==> config.mk <==
export PLATFORM = ihp-sg13g2
export DESIGN_NAME = traffic_light_xing
export DESIGN_NICKNAME = d
export VERILOG_FILES = /design/src/rtl/traffic_light_xing.sv
export SDC_FILE = /design/constraint.sdc
export NUM_CORES = 1
export LEC_CHECK = 0
export BUFFER_PORTS_ARGS = -buffer_cell sg13g2_buf_2
export CAP_MARGIN = 20
export CELL_PAD_IN_SITES_DETAIL_PLACEMENT = 1
export CELL_PAD_IN_SITES_GLOBAL_PLACEMENT = 1
export CORE_MARGIN = 24
export CORE_UTILIZATION = 42
export DETAILED_ROUTE_END_ITERATION = 10
export GPL_ROUTABILITY_DRIVEN = 1
export GPL_TIMING_DRIVEN = 0
export HOLD_SLACK_MARGIN = 0.08
export PLACE_DENSITY_LB_ADDON = 0.05
export SLEW_MARGIN = 20
export SYNTH_ARGS = -nofsm -noshare
export SYNTH_HDL_FRONTEND = slang
export SYNTH_SLANG_ARGS = --single-unit
==> constraint.sdc <==
create_clock -name sys_clk -period 1.8 [get_ports sys_clk]
set_clock_uncertainty 0.1 [all_clocks]
set_input_delay 0.09 -clock sys_clk [delete_from_list [all_inputs] [get_ports sys_clk]]
set_output_delay 0.09 -clock sys_clk [all_outputs]
set_load 0.05 [all_outputs]
==> src/rtl/traffic_light_xing.sv <==
// traffic_light_xing: two-road intersection controller with all-red clearance, pedestrian walk and flashing night mode
module traffic_light_xing #(
  parameter int CNT_W = 6,
  parameter int G_T   = 20,
  parameter int Y_T   = 4,
  parameter int AR_T  = 2,
  parameter int PED_T = 10
) (
  input  logic             sys_clk,
  input  logic             sys_rst_p,
  input  logic             tick_1s,
  input  logic             ped_req,
  input  logic             night_mode,
  output logic [2:0]       light_ns,
  output logic [2:0]       light_ew,
  output logic [CNT_W-1:0] light_t,
  output logic             ped_walk,
  output logic             ped_pending
);
  localparam int MAXV = (1 << CNT_W) - 1;
  if (G_T < 1 || G_T > MAXV || Y_T < 1 || Y_T > MAXV || AR_T < 1 || AR_T > MAXV || PED_T < 1 || PED_T > MAXV) begin : g_bad
    $error("traffic_light_xing: duration out of range 1..2^CNT_W-1");
  end
  typedef enum logic [2:0] {NS_G, NS_Y, AR, EW_G, EW_Y, PED, NIGHT} state_t;
  state_t st, st_n;
  logic [CNT_W-1:0] cnt_n;
  logic nxt_dir, dir_n, flash, flash_n, pend_n;
  always_comb begin
    st_n = st;
    cnt_n = light_t;
    dir_n = nxt_dir;
    flash_n = flash;
    if (tick_1s) begin
      if (st == NIGHT) begin
        flash_n = ~flash;
        if (!night_mode) begin
          st_n = AR;
          cnt_n = CNT_W'(AR_T);
          dir_n = 1'b0;
        end
      end else if (light_t != CNT_W'(1)) begin
        cnt_n = light_t - CNT_W'(1);
      end else begin
        case (st)
          NS_G: begin
            st_n = NS_Y;
            cnt_n = CNT_W'(Y_T);
            dir_n = 1'b1;
          end
          EW_G: begin
            st_n = EW_Y;
            cnt_n = CNT_W'(Y_T);
            dir_n = 1'b0;
          end
          NS_Y, EW_Y: begin
            st_n = AR;
            cnt_n = CNT_W'(AR_T);
          end
          AR: begin
            st_n = night_mode ? NIGHT : ped_pending ? PED : nxt_dir ? EW_G : NS_G;
            cnt_n = night_mode ? '0 : ped_pending ? CNT_W'(PED_T) : CNT_W'(G_T);
            flash_n = 1'b1;
          end
          default: begin
            st_n = nxt_dir ? EW_G : NS_G;
            cnt_n = CNT_W'(G_T);
          end
        endcase
      end
    end
    pend_n = ((st_n == PED || st_n == NIGHT) && st_n != st) ? 1'b0
           : ped_pending | (ped_req && st != PED && st != NIGHT);
  end
  always_ff @(posedge sys_clk) begin
    if (sys_rst_p) begin
      st <= AR;
      light_t <= CNT_W'(AR_T);
      nxt_dir <= 1'b0;
      flash <= 1'b0;
      ped_pending <= 1'b0;
    end else begin
      st <= st_n;
      light_t <= cnt_n;
      nxt_dir <= dir_n;
      flash <= flash_n;
      ped_pending <= pend_n;
    end
  end
  always_comb begin
    light_ns = (st == NS_G) ? 3'b001 : (st == NS_Y) ? 3'b010 : (st == NIGHT) ? {1'b0, flash, 1'b0} : 3'b100;
    light_ew = (st == EW_G) ? 3'b001 : (st == EW_Y) ? 3'b010 : (st == NIGHT) ? {1'b0, flash, 1'b0} : 3'b100;
    ped_walk = (st == PED);
  end
endmodule

# After elaboration in Yosys (flattened, before gate mapping)
# Index checks and enable logic that the tools add are counted.
[classes]
addsub = 1
mul = 0
div_mod_pow = 0
order_cmp = 0
n_eq_ne = 14
n_shift = 0
mux = 26
bitwise = 2
reduce_logical = 13
[op_table]
columns = ["op", "n"]
rows = [
  ["two-way mux 3 bit", 11],
  ["two-way mux 6 bit", 3],
  ["== test 3 bit, second input constant", 5],
  ["case mux 5 bit (3 select lines)", 1],
  ["case mux 3 bit (4 select lines)", 1],
  ["two-way mux 5 bit", 2],
  ["== test 3 x 2 -> 1 bit, second input constant", 2],
  ["two-way mux 1 bit", 6],
  ["!= test 3 bit, second input constant", 2],
  ["!= test 6 x 1 -> 1 bit, second input constant", 1],
  ["OR reduction 2 bit", 3],
  ["subtractor 6 x 1 -> 6 bit, second input constant", 1],
  ["!= test 2 bit, second input constant", 2],
  ["AND reduction 4 bit", 1],
  ["== test 3 x 1 -> 1 bit, second input constant", 1],
  ["logical AND 1 bit", 3],
  ["logical NOT 3 bit", 1],
  ["!= test 3 bit", 1],
  ["AND reduction 3 bit", 1],
  ["nonzero test 3 bit", 1],
  ["two-way mux 2 bit", 1],
  ["case mux 1 bit (2 select lines)", 1],
  ["AND reduction 2 bit", 1],
  ["nonzero test 2 bit", 1],
  ["other kinds (3)", 3],
]
[word_totals]
register_bits = 12
latch_bits = 0
ramBits = 0
romBits = 0
input_bits = 5
out_inout_bits = 14
word_cells = 61
mem_count = 0

# Logic depth before layout (Yosys ltp)
# Gate-level depths: netlist (run 1).
[depth]
depth_word = 11
ltp_mapped = 8
ltp_nobuf = 6

# Least setup slack after synthesis (run 1)
# No wires, ideal clock.
[synth_path]
path_type = "register -> register"
startpoint = "reg light_t[0]"
endpoint = "reg ped_pending"
setup_ns = 0.138
arrival_time_ns = 1.187
t_required_ns = 1.562
slack_ns = 0.375
stages_incl_launch_ff = 7
n_path_buf = 0
synth_period_minus_slack_ns = 1.425
cell_sequence = "dfrbpq_1 > nor2b_1 > nand3_1 > or3_1 > and3_1 > mux2_1 > a221oi_1"
[synth_between]
elab_chain_cells = 8
word_cells_on_any_way = 10
cone_classes = "eq/ne (4); mux (3); reduce/logical (3)"
[synth_lines]
columns = ["element", "line", "source"]
rows = [
  ["start: declaration", "16", "output logic [CNT_W-1:0] light_t,"],
  ["start signal: assignment", "77", "light_t <= CNT_W'(AR_T);"],
  ["start signal: assignment", "83", "light_t <= cnt_n;"],
  ["!= test 6 x 1 -> 1 bit *", "41", "end else if (light_t != CNT_W'(1)) begin"],
  ["two-way mux 3 bit *", "41", ""],
  ["two-way mux 3 bit *", "34", "if (st == NIGHT) begin"],
  ["two-way mux 3 bit *", "33", "if (tick_1s) begin"],
  ["== test 3 bit", "71", "pend_n = ((st_n == PED || st_n == NIGHT) && st_n != st) ? 1'b0"],
  ["logical OR 1 bit", "71", ""],
  ["logical AND 1 bit *", "71", ""],
  ["OR reduction 2 bit (no line) *", "-", ""],
  ["end signal: assignment", "86", "ped_pending <= pend_n;"],
  ["end: declaration", "18", "output logic ped_pending"],
]
# Mark *: on every way between the ends. The rest lies on a longest branch, timed or not.
# A chain may end at the register's enable or synchronous reset.

# Final worst setup path (run 1)
[layout_path]
startpoint = "reg st[0]"
endpoint = "reg nxt_dir"
[layout_between]
elab_chain_cells = 4
word_cells_on_any_way = 10
cone_classes = "eq/ne (4); mux (3); reduce/logical (3)"
[layout_lines]
columns = ["element", "line", "source"]
rows = [
  ["start: declaration", "25", "state_t st, st_n;"],
  ["start signal: assignment", "82", "st <= st_n;"],
  ["== test 3 x 2 -> 1 bit or logical NOT 3 bit (tied branches)", "44", "case (st)"],
  ["case mux 1 bit (2 select lines)", "44", ""],
  ["two-way mux 1 bit", "41", ""],
  ["two-way mux 1 bit", "34", ""],
  ["end signal: assignment", "84", "nxt_dir <= dir_n;"],
  ["end: declaration", "27", "logic nxt_dir, dir_n, flash, flash_n, pend_n;"],
]
# Several ways; a longest one is shown, not always the timed one. The select of a mux whose other input is x is not followed.

==> results of run 1 <==
[cells in the mapped netlist, drive strengths merged]
| cell | count | area, µm² |
|---|---|---|
| mux2 | 2 | 36.29 |
| buf | 6 | 65.32 |
| tiehi | 1 | 7.258 |
| a221oi | 2 | 29.03 |
| nand3 | 5 | 45.36 |
| a22oi | 5 | 54.24 |
| and2 | 6 | 54.43 |
| o21ai | 14 | 127.0 |
| nor3 | 5 | 45.36 |
| nor2 | 13 | 94.35 |
| nand2b | 7 | 63.50 |
| nor2b | 6 | 54.43 |
| nand2 | 8 | 58.06 |
| nor4 | 2 | 32.66 |
| a21oi | 12 | 108.9 |
| or3 | 2 | 25.40 |
| and3 | 2 | 25.40 |
| or2 | 1 | 9.072 |
| nand4 | 1 | 10.89 |
| inv | 8 | 45.36 |
| a21o | 4 | 50.80 |
| and4 | 1 | 14.52 |
| dfrbpq | 12 | 587.9 |
[repair_timing]
item | 4_1_cts | 5_1_grt
gates resized for setup | 0 | 1
hold buffers | 2 | 0
endpoints found under the setup margin | 0 | 7
hold endpoints to repair | 2 | 0
[critical path, stage by stage, from the launching register on]
cell and delay (ns):
dfrbpq_1 0.18, buf_4 0.07, buf_1 0.15, nor2b_2 0.15
and2_1 0.13, buf_4 0.09, buf_1 0.17, a21o_1 0.22
nor3_1 0.07, o21ai_1 0.09, a21oi_1 0.07
[metrics by stage]
stage	power (µW)	cells	setup WS, ns
after floorplan	464.7	136	0.3754
after global placement	492.3	153	0.4120
after detailed placement	498.7	159	0.09326
after CTS	587.1	164	0.06740
after global routing	612.0	164	0.06509
final	581.8	164	0.1849
[state kept, by name, indices dropped and copies added (netlist names)]
register     cells
light_t          6
st               3
flash            1
nxt_dir          1
ped_pending      1
[kinds of logic after synthesis]
group,Yosys count,synth area share [%]
compound gates,37,22.48
buf+inv,14,6.726
flops,12,35.73
mux,2,2.205
other cells,1,0.4411
simple gates,59,32.42
[layout make-up]
class                           instances  area share [%]
Buffer                                  6           3.288
Clock buffer                            3           1.370
Inverter                                8           2.283
Multi-Input combinational cell         98           47.49
Sequential cell                        12           29.59
Tie cell                               12           4.384
Timing Repair Buffer                   25           11.60
[worst paths after layout]
kind | slack, ns | startpoint | to
setup / recovery | 0.18 | st[0]$_SDFF_PP0_ | nxt_dir$_SDFFE_PP0P_
hold reg to reg | 0.26 | nxt_dir$_SDFFE_PP0P_ | nxt_dir$_SDFFE_PP0P_
setup reg to reg | 0.18 | st[0]$_SDFF_PP0_ | nxt_dir$_SDFFE_PP0P_
hold / removal | 0.11 | tick_1s | flash$_SDFFE_PP0P_
[cell usage in the layout, fill, tap and decap left out, types with 7 or more instances in the layout]
master	instances
o21ai_1	14
nor2_1	13
buf_2	20
a21oi_1	12
buf_1	9
tiehi	12
dfrbpq_1	12
nand2_1	8
nand2b_1	7
inv_1	7
[per-layer routing]
layer | GRT usage (%) | vias up
Metal5 | 0 | -
Metal4 | 0.2688 | 0
Metal3 | 7.214 | 36
Metal2 | 13.29 | 465
Metal1 | - | 511
[where the power goes]
group	switching (µW)	internal, µW	total [µW]
clock	53.7	33.4	87.2
sequential	12.1	370	382
combinational	70.8	41.6	112
total	137	445	582
==> metrics.txt, run 1 <==
Worst Tran Pin Value 0.2539 ns; GPL Wtd Cong 0.5000; post-synthesis cell area 1646 µm²; R2R depth 10; yosys warns 1; Design Area, Final 1987 µm²; # diodes 0; HP Class input pin to register; TNS Setup 0 ns; CTS Root Cell buf_2; total I/O pin count 19; CP required 1.75 ns; crit path max fanout 8; Clock Latency Late Sink 0.17 ns; area of the multi-input gates 943.5 µm²; DRC 0; Crit path arrival time 1.56 ns; post-detail-place hpwl 3428 µm; Achievable Freq 619.2 MHz; Post-CTS Setup Bufs 0; First-pass DRT Iterations 4; remaining antenna violation count 0; vias in the first global route 1,037; die area 12,230 µm²; Worst slew margin 89.88%; layout net count 171; WL per Instance 25.27 µm; first-pass GRT wire length 6948 µm; GRT Resource Usage Total 5.001%; Max-cap violations 0; Slew Viols, Final 0; Metal2 wire length 2254 µm; max-fanout violation count 0; final setup fails 0; CP Class register to register; Hold Path Depth 4; DR WL Metal4 176 µm; fillcell total 278; uppermost layer routed Metal4; via count 1,012; final hold violation count 0; Seq. cell area 587.9 µm²; CTS HTree Levels 1; Critical Path Source Type register; library cells used by synthesis 26; IO Port Bufs 17; Chip Height 110.6 µm; fin crit period 1.615 ns; leakage 0.08782 µW; status finished, final reports clean; CTS tree done; Cells after Synth 125; drt total wl 4145 µm; fraction of the yosys area taken by sequential cells 35.73%; initial antenna violation count 0; DRT iter0 DRCs 82; maximum vdd drop 0.002259 V; largest net degree at the start of global routing 9; Sink Count 12; Metal3 wire len 1714 µm; Vias per Instance 6.171; core footprint 3538 µm²; pwr/cell area 292.8 nW/µm²; Cell Rows 15; grt ovf 0; die width 110.6 µm; Clock Pin Slew Worst Setup and Hold Paths 0.07 ns; nature of the critical path endpoint register; hold slack 0.1093 ns; Final Core Density 56.15%; Avg Inst Size Synth 13.17 µm²; RSZ-0062 raised after global routing no; Well Taps 0; Initial Utilization 46.51%; proportion of layout cells with a drive suffix above 1 15.85%; CTS Buf Count 3; final worst path period share 89.73%; DP Area 1923 µm²; Longest Clk Path Bufs 2; flops & latches, synth 12; Syn-to-layout area delta 20.73%
Power figures use the tool's default switching activity.
==> inputs of run 2 (changes only) <==
--- a/config.mk
+++ b/config.mk
@@ -14,7 +14,7 @@
 export DETAILED_ROUTE_END_ITERATION = 10
 export GPL_ROUTABILITY_DRIVEN = 1
 export GPL_TIMING_DRIVEN = 0
-export HOLD_SLACK_MARGIN = 0.08
+export HOLD_SLACK_MARGIN = 0.12
 export PLACE_DENSITY_LB_ADDON = 0.05
 export SLEW_MARGIN = 20
 export SYNTH_ARGS = -nofsm -noshare
==> run 2 against run 1 <==
Sequential power barely moved; clock power rose by 0.5%; combinational power barely moved; global-route usage barely moved; first-iteration DRC count rose by 7.3%; sequential share of layout area fell by 0.24 points; sequential cell count did not move; critical path type unchanged; largest cell class unchanged; largest power group unchanged.
==> metrics.txt, run 2 (synthesis gave the netlist of run 1 again) <==
Hold Path Depth 4 (unchanged); die width 110.6 µm (unchanged); total I/O pin count 19 (unchanged); hold slack 0.2342 ns (+0.1249 ns); GRT Resource Usage Total 5.010% (+0.0083 points); status finished, final reports clean; Slew Viols, Final 0 (unchanged); # diodes 0 (unchanged); DRT iter0 DRCs 88 (+7.3%); via count 1,022 (+0.99%); final setup fails 0 (unchanged); pwr/cell area 291.3 nW/µm² (-0.53%); Worst Tran Pin Value 0.2606 ns (+0.006731 ns); TNS Setup 0 ns (unchanged); core footprint 3538 µm² (unchanged); hold path startpoint night_mode; first-pass GRT wire length 6962 µm (+0.20%); Crit path arrival time 1.56 ns (about the same); crit path from st[0]$_SDFF_PP0_; CP Class register to register; R2R depth 10 (unchanged); Metal4 GRT Util 0.2688% (unchanged); leakage 0.08664 µW (-1.3%); initial antenna violation count 0 (unchanged); CTS tree done; Max-cap violations 0 (unchanged); post-detail-place hpwl 3428 µm (unchanged); WL per Instance 25.24 µm (-0.13%); Sink Count 12 (unchanged); Clock Latency Late Sink 0.17 ns (about the same); grt peak-use layer Metal2; First-pass DRT Iterations 4 (unchanged); Largest regs light_t: 6 flops, st: 3 flops; HP Class input pin to register; most frequent cells in the layout buf_2 (20), o21ai_1 (14), nor2_1 (13); fin crit period 1.615 ns (-0.0002260 ns); RSZ-0062 raised after global routing no; Cell Rows 15 (unchanged); IO Port Bufs 17 (unchanged); GR Util Metal2 13.29% (unchanged); largest net degree at the start of global routing 9 (unchanged); crit path max fanout 8 (unchanged); CTS Root Cell buf_2; max reg flops 6 (unchanged); CTS HTree Levels 1 (unchanged); nature of the critical path endpoint register; proportion of layout cells with a drive suffix above 1 15.76% (-0.096 points); die area 12,230 µm² (unchanged); cell count after placement 159 (unchanged); Critical Path Source Type register; Post-CTS Setup Bufs 0 (unchanged); Vias per Instance 6.194 (+0.38%); Chip Height 110.6 µm (unchanged); most common cell after layout, fill and taps aside buf_2; Layout Cells excl Fill 165 (+0.61%); Well Taps 0 (unchanged); Critical R2R Launch st[0]$_SDFF_PP0_; CP required 1.75 ns (about the same); GPL Wtd Cong 0.5000 (unchanged); final worst path period share 89.71% (about the same); Worst slew margin 89.61% (-0.27 points); largest reg by FF count light_t; Achievable Freq 619.2 MHz (about the same); Longest Clk Path Bufs 2 (unchanged); grt ovf 0 (unchanged); max-fanout violation count 0 (unchanged); Metal3 Usage GRT 7.243% (+0.029 points); DRC 0 (unchanged); final hold violation count 0 (unchanged); layout net count 172 (+0.58%); maximum vdd drop 0.002258 V (about the same); drt total wl 4165 µm (+0.48%); Initial Utilization 46.51% (unchanged); Clock Pin Slew Worst Setup and Hold Paths 0.06 ns (about the same); vias in the first global route 1,043 (+0.58%); CTS Buf Count 3 (unchanged); remaining antenna violation count 0 (unchanged); Syn-to-layout area delta 21.72%
-- run 2: cell types whose count changed in the layout (fill, tap and decap cells not counted) --
cell,previous run,this run
dlygate4sd3_1,2,3
-- run 2: what timing repair did --
item                       in CTS  in global routing
hold buffers                    3                  0
hold endpoints to repair        3                  0
setup endpoints to repair       0                  7
resized for setup               0                  1
-- run 2: final cells by class --
type	count	area [µm²]
fill	279	1535
inverter	8	45.36
multi-input combinational	98	943.5
clock buffer	3	27.22
timing repair buffer	26	246.8
tie	12	87.09
sequential	12	587.9
buffer	6	65.32
-- run 2: report_power, final --
part           internal (µW)  switching (µW)
sequential               370            12.0
clock                   33.4            54.1
combinational           42.8            71.1
-- run 2: worst max-delay path, stage by stage (launching register included) --
cell and delay [ns]:
dfrbpq_1 0.18, buf_4 0.07, buf_1 0.15, nor2b_2 0.15, and2_1 0.13, buf_4 0.09, buf_1 0.17, a21o_1 0.22
nor3_1 0.07, o21ai_1 0.09, a21oi_1 0.07
-- run 2: path summary, 6_finish.rpt --
kind | to | slack (ns)
worst max-delay path | nxt_dir$_SDFFE_PP0P_ | 0.19
worst min-delay path | st[2]$_SDFF_PP0_ | 0.23
worst max register to register | nxt_dir$_SDFFE_PP0P_ | 0.19
worst min register to register | nxt_dir$_SDFFE_PP0P_ | 0.26
-- run 2: per-stage QoR --
stage	power, µW	area [µm²]	worst slack [ns]	util [%]
after global placement	492.3	1880	0.4120	53.13
after detailed placement	498.7	1923	0.09326	54.36
after global routing	613.4	2003	0.06509	56.62
final	583.5	2003	0.1851	56.62
after floorplan	464.7	1725	0.3754	-
after CTS	588.4	1999	0.06740	56.51
-- run 2: metal layers --
metal	vias up	routed length, µm	part of all wire [%]
Metal5	-	0	0
Metal2	475	2268	54
Metal3	34	1727	41
Metal4	0	169	4.1
Metal1	513	-	-
